[config.mk]
export PLATFORM = ihp-sg13g2
export DESIGN_NAME = iterative_shift_unit
export DESIGN_NICKNAME = d
export VERILOG_FILES = /design/src/rtl/iterative_shift_unit.sv
export SDC_FILE = /design/constraint.sdc
export NUM_CORES = 1
export LEC_CHECK = 0
export ABC_AREA = 1
export BUFFER_PORTS_ARGS = -buffer_cell sg13g2_buf_2
export CAP_MARGIN = 30
export CORE_UTILIZATION = 52
export CTS_BUF_LIST = sg13g2_buf_2 sg13g2_buf_4 sg13g2_buf_8
export CTS_CLUSTER_SIZE = 4
export DETAILED_ROUTE_END_ITERATION = 6
export PLACE_DENSITY = 0.74
export SLEW_MARGIN = 20
export SYNTH_ARGS = -nofsm -noshare
export SYNTH_HDL_FRONTEND = slang
export SYNTH_SLANG_ARGS = --single-unit
export TNS_END_PERCENT = 100
[constraint.sdc]
create_clock -name clock -period 1.8 [get_ports clock]
set_clock_uncertainty 0.15 [all_clocks]
set_input_delay 0.27 -clock clock [delete_from_list [all_inputs] [get_ports clock]]
set_output_delay 0.27 -clock clock [all_outputs]
set_load 0.005 [all_outputs]
[src/rtl/iterative_shift_unit.sv]
`default_nettype none
// ============================================================================
//  Module      : iterative_shift_unit
//  Description : Multi-cycle shift/rotate engine. Moves the operand one bit
//                per clock (SHL, SHR, SHRA, ROL, ROR) and holds the result on
//                data_out once done pulses. Sequential twin of the
//                combinational shifter: same results, fewer gates.
//  Revision    : 1.0 - initial release
// ============================================================================
module iterative_shift_unit #(
    parameter int WIDTH = 32,
    parameter int CNT_W = 6
) (
    input  logic             clock,
    input  logic             clear,
    input  logic             start,
    input  logic [2:0]       op,
    input  logic [WIDTH-1:0] data_in,
    input  logic [31:0]      shift_val,
    output logic             busy,
    output logic             done,
    output logic [WIDTH-1:0] data_out
);

    localparam logic [1:0] ST_IDLE = 2'd0;
    localparam logic [1:0] ST_RUN  = 2'd1;
    localparam logic [1:0] ST_DONE = 2'd2;

    localparam logic [2:0] OP_SHL  = 3'b000;
    localparam logic [2:0] OP_SHR  = 3'b001;
    localparam logic [2:0] OP_SHRA = 3'b010;
    localparam logic [2:0] OP_ROL  = 3'b011;
    localparam logic [2:0] OP_ROR  = 3'b100;

    localparam logic [31:0] WIDTH_32 = 32'(WIDTH);

    logic [1:0]       r_state;
    logic [1:0]       w_state_next;
    logic [2:0]       r_op;
    logic [WIDTH-1:0] r_work;
    logic [WIDTH-1:0] w_work_step;
    logic [CNT_W-1:0] r_count;
    logic [CNT_W-1:0] w_n_load;

    // Effective iteration count: shifts saturate at WIDTH, rotates wrap
    // modulo WIDTH, illegal ops take zero steps so the operand passes through.
    always_comb begin
        w_n_load = '0;
        case (op)
            OP_SHL, OP_SHR, OP_SHRA:
                w_n_load = CNT_W'((shift_val > WIDTH_32) ? WIDTH_32 : shift_val);
            OP_ROL, OP_ROR:
                w_n_load = CNT_W'(shift_val % WIDTH_32);
            default:
                w_n_load = '0;
        endcase
    end

    // One-bit move of the work register for the latched operation.
    always_comb begin
        w_work_step = r_work;
        case (r_op)
            OP_SHL:  w_work_step = {r_work[WIDTH-2:0], 1'b0};
            OP_SHR:  w_work_step = {1'b0, r_work[WIDTH-1:1]};
            OP_SHRA: w_work_step = {r_work[WIDTH-1], r_work[WIDTH-1:1]};
            OP_ROL:  w_work_step = {r_work[WIDTH-2:0], r_work[WIDTH-1]};
            OP_ROR:  w_work_step = {r_work[0], r_work[WIDTH-1:1]};
            default: w_work_step = r_work;
        endcase
    end

    // State register.
    always_ff @(posedge clock) begin
        if (!clear) begin
            r_state <= ST_IDLE;
        end else begin
            r_state <= w_state_next;
        end
    end

    // Next-state logic: RUN exits only once the counter has drained.
    always_comb begin
        w_state_next = r_state;
        case (r_state)
            ST_IDLE: if (start) w_state_next = ST_RUN;
            ST_RUN:  if (r_count == '0) w_state_next = ST_DONE;
            ST_DONE: w_state_next = ST_IDLE;
            default: w_state_next = ST_IDLE;
        endcase
    end

    // Status outputs decoded purely from the registered state.
    always_comb begin
        busy = (r_state != ST_IDLE);
        done = (r_state == ST_DONE);
    end

    // Datapath: capture on accept, step while counting, publish on drain.
    always_ff @(posedge clock) begin
        if (!clear) begin
            r_work   <= '0;
            r_op     <= '0;
            r_count  <= '0;
            data_out <= '0;
        end else begin
            case (r_state)
                ST_IDLE: begin
                    if (start) begin
                        r_work  <= data_in;
                        r_op    <= op;
                        r_count <= w_n_load;
                    end
                end
                ST_RUN: begin
                    if (r_count != '0) begin
                        r_work  <= w_work_step;
                        r_count <= r_count - CNT_W'(1);
                    end else begin
                        data_out <= r_work;
                    end
                end
                default: ;
            endcase
        end
    end

endmodule
`default_nettype wire

==> run_results.csv, run 1 <==
group,metric,value,unit
run_status,status,"finished with violations",
run_status,violations,"max-fanout violations",
cells_and_area,syn_to_final_growth,21.86,%
logic_synthesis,yosysSeqAreaShare,45.16,%
timing,fin_crit,1597,ps
clock_network,clkLatencyLatePin,330,ps
floorplanning,die_h,160.1,µm
setup_path,critPathKind,"register to register",
cells_and_area,n_fill_cell,824,
logic_synthesis,synth_largest_area_cell,"dfrbpq_1",
routing,dr_total_vias,4088,
logic_synthesis,ys_warn_count,1,
setup_path,critPathLaunchType,"register",
routing,metal3WireLength,6547,µm
power,powerDensity,500.2,nW/µm²
placement,gp_congestion,0.5781,
routing,drt-metal2-wl,8334,µm
setup_path,crit_top_cell,"nor2_2",
setup_path,slowest_delay,210,ps
timing,fmax,626.2,MHz
routing,wl_per_cell,19.11,µm
routing,drt_iter0_drc,232,
grt,grt_max_degree,17,
floorplanning,coreArea,15100,µm²
clock_network,cts_root_buf,"buf_4",
floorplanning,die_area,25630,µm²
timing,drv_fanout,1,
worst_hold_path,whs_path_depth,4,
setup_path,crit_buf_inv,2,
logic_synthesis,syn-instance-count,585,
logic_synthesis,synthFlopType,"dfrbpq_1",
clock_network,cts_tree,"built",
routing,wl,15420,µm
cells_and_area,utilization,65.67,%
worst_hold_path,min_path_type,"primary input to register",
timing,relSlewSlack,89.75,%
floorplanning,fp.dieW,160.1,µm
setup_path,r2r_cells,10,
grt,grt.total_usage,8.413,%
timing,finalSetupTns,0,ps
timing,min_period_over_period,88.71,%
routing,first_pass_iters,4,
cells_and_area,diodes,0,
timing,tightest_slew,257.0,ps
power,vdd_drop_max,7.789,mV
logic_synthesis,synthTopCellsByArea,"dfrbpq_1, o21ai_1, a21oi_1",
setup_path,crit_chain,"nor2_2 -> nand3_1 -> nor2_2 -> nand2b_2 -> a21oi_2 -> nor2b_2 -> buf_1 -> buf_2 -> o21ai_1 -> nor2b_1",
setup_path,cp-end-kind,"register",
cells_and_area,drive_gt1_share,17.60,%
clock_network,clk_pin_slew,30,ps
placement,hpwl,12340,µm
setup_path,cp_max_fo,8,
logic_synthesis,netlist_top_cells_count,"o21ai_1, a21oi_1, nand2_1",
logic_synthesis,netlist_area,8136,µm²
timing,finalSetupViolCount,0,
grt,grt_overflow_total,0,
routing,drc,0,
floorplanning,n_tap_cell,0,
floorplanning,rows,32,
timing,final_hold_viol_count,0,
routing,vias_per_cell,5.066,
timing,rsz0062_at_grt,"no",
logic_synthesis,ys_types,26,
setup_path,cp_data_required_time,1860,ps
clock_network,cts_htree_levels,4,
setup_path,cp_top_family,"simple AND/OR/NAND/NOR gates",
logic_synthesis,avgSynthCellArea,13.91,µm²
logic_synthesis,ys_seq_elements,75,
flow_run,maxCapViolations,0,
setup_path,critPathArrivalTime,1660,ps
logic_synthesis,synth_most_common_cell,"o21ai_1",
cells_and_area,nets,874,
floorplanning,initial_utilization,53.89,%
routing,ant_nets,0,
routing,routed-wl-metal4,527,µm
floorplanning,io-pin-count,104,
clock_network,cts.sinks,75,
grt,grt_pass1_wl,25240,µm
timing,drv_slew,0,
grt,grt_pass1_vias,4157,
logic_synthesis,synth_top_area_share,45.16,%
setup_path,worst-path-stages,10,
power,p_leak,369.2,nW
clock_network,cts_buffer_depth,2,
placement,io_buffers,103,
clock_network,numCtsBuffers,17,
grt,antenna_found_initial,0,
setup_path,crit_slowest_cell,"dfrbpq_1",
==> through the flow <==
stage | total power, mW | cell area, µm² | hold slack (ps) | setup WS [ps] | cells
after global routing | 5.233 | 9914 | 30.69 | 34.08 | 807
final | 4.959 | 9914 | 40.67 | 203.1 | 807
after CTS | 4.989 | 9898 | 1.991 | 212.0 | 806
after detailed placement | 3.845 | 9429 | 128.7 | 219.1 | 781
after floorplan | 3.639 | 8673 | 123.5 | 458.0 | 659
after global placement | 3.805 | 9429 | 124.3 | 283.1 | 781
==> cell families after synthesis <==
group | after synthesis | synth area share [%]
AND/OR/NAND/NOR | 206 | 20.87
AO/OA/AOI/OAI | 187 | 20.99
buffers and inverters | 114 | 12.53
flip-flops | 75 | 45.16
XOR/XNOR | 2 | 0.3568
other | 1 | 0.08921
==> path summary, 6_finish.rpt <==
check,to,from,slack (ps)
setup / recovery,r_work[10]$_SDFFE_PN0P_,r_count[0]$_SDFFE_PN0P_,200
hold / removal,r_count[3]$_SDFFE_PN0P_,shift_val[3],40
setup reg to reg,r_work[10]$_SDFFE_PN0P_,r_count[0]$_SDFFE_PN0P_,200
hold reg to reg,data_out[18]$_SDFFE_PN0P_,data_out[18]$_SDFFE_PN0P_,130
==> layer usage <==
layer   track usage [%]  share of wire [%]  vias to the layer above
Metal1                -                  -                     2280
Metal5                0              0.084                        -
Metal2            21.68                 54                     1711
Metal3            12.87                 42                       95
Metal4           0.1587                3.4                        2
==> tightest hold or removal path: cells and delay by family <==
| family | cells | cell delay (ps) |
|---|---|---|
| AOI/OAI and AO/OA | 1 | 50 |
| buffers and inverters | 1 | 60 |
| and+or+nand+nor | 2 | 110 |
==> registers in the layout (all words and copies together) (netlist names) <==
register / flops
r_state: 2
r_count: 6
data_out: 32
r_op: 3
r_work: 32
==> placed cells by master, fill, tap and decap left out, types with 9 or more instances in the layout <==
cell type,n
nor2b_1,65
nor2_1,33
a21oi_1,84
o21ai_1,100
nand2_1,82
dfrbpq_1,75
tiehi,75
buf_1,51
buf_2,107
buf_8,16
inv_1,81
nand2_2,9
==> final cells by class <==
class / count / area (µm²) / share of cell area, %
timing repair buffer: 163 / 1421 / 14.33
sequential: 75 / 3674 / 37.06
inverter: 77 / 420.9 / 4.246
tie: 75 / 544.3 / 5.490
clock inverter: 5 / 27.22 / 0.2745
clock buffer: 17 / 391.9 / 3.953
multi-input combinational: 395 / 3435 / 34.64
==> repair_timing <==
item / 4_1_cts / 5_1_grt
hold buffers: 3 / 1
resized for setup: 0 / 0
setup buffers: 0 / 0
endpoints found under the hold margin: 6 / 1
==> where the power goes <==
group / switching [mW] / internal [mW] / total (mW)
Clock: 0.452 / 0.677 / 1.13
Combinational: 0.590 / 0.461 / 1.05
Sequential: 0.144 / 2.63 / 2.78
Total: 1.19 / 3.77 / 4.96
(Power assumes the default switching activity.)
==> run 2, diff against run 1 <==
--- a/config.mk
+++ b/config.mk
@@ -7,7 +7,6 @@
 export LEC_CHECK = 0
 export ABC_AREA = 1
 export BUFFER_PORTS_ARGS = -buffer_cell sg13g2_buf_2
-export CAP_MARGIN = 30
 export CORE_UTILIZATION = 52
 export CTS_BUF_LIST = sg13g2_buf_2 sg13g2_buf_4 sg13g2_buf_8
 export CTS_CLUSTER_SIZE = 4
==> constraint.sdc (replaced) <==
create_clock -name clock -period 1.65 [get_ports clock]
set_clock_uncertainty 0.15 [all_clocks]
set_input_delay 0.2475 -clock clock [delete_from_list [all_inputs] [get_ports clock]]
set_output_delay 0.2475 -clock clock [all_outputs]
set_load 0.005 [all_outputs]
==> run_results.csv, run 2 (synthesis results as in run 1) <==
group,metric,value,unit
cells_and_area,fin_area,10040,µm²
cells_and_area,syn_to_final_growth,23.39,%
cells_and_area,layout_common_cells,"buf_2, o21ai_1, a21oi_1",
placement,dpl_worst_slack,126.6,ps
grt,grt_overflow_total,0,
run_status,status,"finished with violations",
timing,fin_crit,1506,ps
timing,finalSetupTns,0,ps
floorplanning,io-pin-count,104,
power,power_switching,1.301,mW
setup_path,cp-end-kind,"register",
clock_network,cts_tree,"built",
placement,io_buffers,103,
cells_and_area,reg_top3,"data_out (32), r_work (32), r_count (6)",
clock_network,clkLatencyLatePin,330,ps
clock_network,cts_htree_levels,4,
timing,relSlewSlack,91.01,%
setup_path,cp_max_fo,7,
grt,grt_max_degree,17,
floorplanning,coreArea,15100,µm²
power,powerDensity,542.6,nW/µm²
floorplanning,die_h,160.1,µm
cells_and_area,finalNonFillerCells,820,
cells_and_area,drive_gt1_share,18.66,%
timing,hold_ws,18.95,ps
timing,finalSetupViolCount,0,
floorplanning,fp.dieW,160.1,µm
power,netSwitchingFraction,23.89,%
cells_and_area,layout_commonest_cell,"buf_2",
timing,final_hold_viol_count,0,
flow_run,maxCapViolations,0,
floorplanning,rows,32,
floorplanning,die_area,25630,µm²
grt,grt_pass1_wl,24720,µm
power,seqPwrFrac,55.6,%
clock_network,cts_root_buf,"buf_4",
power,power.total,5.447,mW
timing,fmax,664.1,MHz
timing,drv_slew,0,
placement,placedCellCount,790,
timing,tightest_slew,225.4,ps
placement,gp_congestion,0.5794,
cells_and_area,utilization,66.50,%
cells_and_area,nets,887,
routing,wl,15290,µm
routing,ant_nets,0,
power,vdd_drop_max,11.82,mV
timing,drv_fanout,1,
grt,grt.total_usage,8.233,%
routing,drt_iter0_drc,217,
timing,fin_ws,144.2,ps
floorplanning,initial_utilization,53.89,%
setup_path,cp_data_required_time,1710,ps
routing,wl_per_cell,18.65,µm
grt,grt_pass1_vias,4238,
clock_network,numCtsBuffers,17,
floorplanning,n_tap_cell,0,
cells_and_area,n_fill_cell,827,
setup_path,critPathKind,"register to register",
routing,vias_per_cell,5.034,
routing,first_pass_iters,4,
power,intPower,4.145,mW
placement,hpwl,12180,µm
run_status,violations,"max-fanout violations",
timing,min_period_over_period,91.26,%
clock_network,cts.sinks,75,
setup_path,critPathArrivalTime,1560,ps
worst_hold_path,min_path_type,"primary input to register",
power,power_frac_clock,22.5,%
clock_network,cts_buffer_depth,2,
routing,dr_total_vias,4128,
grt,antenna_found_initial,0,
power,pwr-share-comb,21.8,%
power,p_leak,358.7,nW
cells_and_area,diodes,0,
placement,post_dp_cell_area,9504,µm²
routing,drc,0,
clock_network,clk_pin_slew,30,ps
setup_path,critPathLaunchType,"register",
## run 2: changes by cell type in the layout (fill, tap and decap cells not counted)
cell           change
nor2_2             +1
buf_1              +2
buf_2             +10
nor2_1             -1
dlygate4sd3_1      +1
## run 2: cell type report
type	count	area, µm²	area share [%]
inverter	77	420.9	4.193
sequential	75	3674	36.60
multi-input combinational	395	3438	34.25
clock buffer	17	391.9	3.904
tie	75	544.3	5.422
clock inverter	5	27.22	0.2711
timing repair buffer	176	1542	15.36
## run 2: timing repair
action / in CTS / in global routing
setup buffers: 0 / 3
hold buffers: 5 / 0
resized for setup: 0 / 6
hold endpoints to repair: 7 / 0
endpoints found under the setup margin: 0 / 28
## run 2: power groups by stage
stage,sequential [mW],clock [mW],combinational (mW)
after floorplan,3.01,0,0.959
after global placement,3.05,0,1.12
after detailed placement,3.06,0,1.15
after CTS,3.03,1.26,1.16
after global routing,3.06,1.34,1.34
final,3.03,1.23,1.19
## run 2: metal layers
layer	global-route usage (%)	up-vias	share of wire [%]	wire [µm]
Metal1	-	2313	-	-
Metal2	20.60	1744	53	8164
Metal3	13.03	71	44	6696
Metal4	0.1940	0	2.8	428
Metal5	0	-	0	0
## run 2: worst paths after layout
path	startpoint	endpoint	slack, ps	cells after the start
worst max-delay path	r_count[0]$_SDFFE_PN0P_	r_work[21]$_SDFFE_PN0P_	140	10
worst min-delay path	shift_val[1]	r_count[1]$_SDFFE_PN0P_	20	5
worst max register to register	r_count[0]$_SDFFE_PN0P_	r_work[21]$_SDFFE_PN0P_	140	10
worst min register to register	data_out[4]$_SDFFE_PN0P_	data_out[4]$_SDFFE_PN0P_	140	2
## run 2: critical path, stage by stage, from the launching register on
cell and delay, ps:
dfrbpq_1 210, nor2_2 100, nand3_1 160, nor2_2 110
nand2b_2 80, a21oi_2 90, nor2b_2 50, buf_2 110
buf_1 140, nand2_1 60, nor2b_1 100
==> run 3, diff against run 2 <==
--- a/config.mk
+++ b/config.mk
@@ -6,7 +6,8 @@
 export NUM_CORES = 1
 export LEC_CHECK = 0
 export ABC_AREA = 1
-export BUFFER_PORTS_ARGS = -buffer_cell sg13g2_buf_2
+export BUFFER_PORTS_ARGS = -buffer_cell sg13g2_buf_1
+export CORE_MARGIN = 20
 export CORE_UTILIZATION = 52
 export CTS_BUF_LIST = sg13g2_buf_2 sg13g2_buf_4 sg13g2_buf_8
 export CTS_CLUSTER_SIZE = 4
==> constraint.sdc (replaced) <==
create_clock -name clock -period 1.4 [get_ports clock]
set_clock_uncertainty 0.15 [all_clocks]
set_input_delay 0.21 -clock clock [delete_from_list [all_inputs] [get_ports clock]]
set_output_delay 0.21 -clock clock [all_outputs]
set_load 0.005 [all_outputs]
==> run_results.csv, run 3 (synthesis results as in run 1) <==
group,metric,value,unit
timing,min_period_over_period,96.01,%
grt,grt_overflow_total,0,
run_status,status,"finished with violations",
timing,final_hold_viol_count,0,
cells_and_area,layout_common_cells,"buf_1, o21ai_1, a21oi_1",
setup_path,critPathKind,"register to register",
grt,grt.total_usage,8.155,%
timing,fmax,743.9,MHz
routing,wl_per_cell,19.07,µm
timing,finalSetupViolCount,0,
worst_hold_path,min_path_type,"primary input to register",
setup_path,critPathArrivalTime,1410,ps
floorplanning,initial_utilization,53.89,%
routing,drc,0,
routing,ant_nets,0,
placement,gp_congestion,0.6005,
timing,finalSetupTns,0,ps
cells_and_area,nets,896,
routing,first_pass_iters,4,
cells_and_area,diodes,0,
cells_and_area,syn_to_final_growth,24.22,%
floorplanning,io-pin-count,104,
floorplanning,n_tap_cell,0,
clock_network,cts_tree,"built",
timing,drv_fanout,1,
routing,vias_per_cell,4.964,
floorplanning,coreArea,15100,µm²
placement,io_buffers,103,
clock_network,cts.sinks,75,
clock_network,clk_pin_slew,30,ps
routing,drt_iter0_drc,248,
power,p_leak,355.8,nW
cells_and_area,n_fill_cell,834,
run_status,violations,"max-fanout violations",
grt,grt_pass1_wl,25440,µm
timing,relSlewSlack,92.34,%
clock_network,cts_root_buf,"buf_4",
timing,drv_slew,0,
cells_and_area,reg_top3,"data_out (32), r_work (32), r_count (6)",
timing,rsz0062_at_grt,"yes",
grt,antenna_found_initial,0,
routing,dr_total_vias,4115,
floorplanning,fp.dieW,165.1,µm
clock_network,clkLatencyLatePin,340,ps
routing,wl,15810,µm
placement,post_dp_cell_area,9417,µm²
power,powerDensity,641.5,nW/µm²
cells_and_area,utilization,66.95,%
clock_network,cts_buffer_depth,2,
clock_network,cts_htree_levels,4,
cells_and_area,seq_area,3676,µm²
clock_network,numCtsBuffers,17,
floorplanning,rows,32,
grt,grt_max_degree,17,
cells_and_area,multi_input_area,3446,µm²
grt,grt_pass1_vias,4261,
cells_and_area,drive_gt1_share,8.685,%
power,vdd_drop_max,14.31,mV
timing,tightest_slew,192.0,ps
setup_path,cp-end-kind,"register",
floorplanning,die_h,165.1,µm
placement,hpwl,12450,µm
cells_and_area,layout_commonest_cell,"buf_1",
floorplanning,die_area,27250,µm²
setup_path,cp_data_required_time,1470,ps
timing,fin_crit,1344,ps
flow_run,maxCapViolations,0,
setup_path,critPathLaunchType,"register",
cells_and_area,fin_area,10110,µm²
setup_path,cp_max_fo,7,
## run 3: cell types whose count changed in the layout (fill, tap and decap cells not counted), sizes merged
cell / before / now
dlygate4sd3: 5 / 10
buf: 188 / 192
## run 3: layout make-up
type,instances,area share [%]
timing repair buffer,185,15.83
sequential,75,36.37
clock inverter,5,0.2693
inverter,77,4.165
tie,75,5.386
multi-input combinational,395,34.09
clock buffer,17,3.878
## run 3: layer usage
metal   vias to the layer above  routed length (µm)  GRT usage (%)
Metal2                     1704                8382          20.53
Metal5                        -                   6              0
Metal4                        4                 502              0
Metal3                       73                6915          12.93
Metal1                     2334                   -              -
## run 3: final timing paths
check             slack (ps)                 startpoint  cells past startpoint                   endpoint
hold / removal            20                 data_in[0]                      5     r_work[0]$_SDFFE_PN0P_
setup / recovery          60    r_count[0]$_SDFFE_PN0P_                     10   data_out[9]$_SDFFE_PN0P_
hold reg to reg          130  data_out[18]$_SDFFE_PN0P_                      2  data_out[18]$_SDFFE_PN0P_
setup reg to reg          60    r_count[0]$_SDFFE_PN0P_                     10   data_out[9]$_SDFFE_PN0P_
## run 3: timing repair
action | in CTS | in global routing
endpoints found under the hold margin | 9 | 0
setup endpoints to repair | 0 | 61
setup buffers | 0 | 3
gates resized for setup | 0 | 20
hold buffers | 10 | 0
## run 3: worst max-delay path, cell delays in order, from the launching register on
cell and delay [ps]:
dfrbpq_2 200, nor2_2 70, nand3_1 100, nor2_2 100, nand2b_2 70, nand2b_2 150, buf_8 110, buf_1 70
buf_1 70, o21ai_1 80, a21oi_1 40
## run 3: where the power goes
group	internal, mW	switching [mW]
Clock	0.871	0.589
Combinational	0.671	0.782
Sequential	3.39	0.182
Total	4.93	1.55
## run 3: stage by stage
| step | setup slack (ps) | std cells | total power [mW] | hold slack, ps |
|---|---|---|---|---|
| 2_1_floorplan | 58.02 | 659 | 4.679 | 123.5 |
| 3_3_place_gp | 50.79 | 794 | 4.926 | 122.5 |
| 3_5_place_dp | 54.92 | 794 | 4.970 | 126.9 |
| 4_1_cts | 39.36 | 826 | 6.468 | 10.74 |
| 5_1_grt | -46.50 | 829 | 6.825 | 15.88 |
| 6_report | 55.81 | 829 | 6.483 | 21.61 |
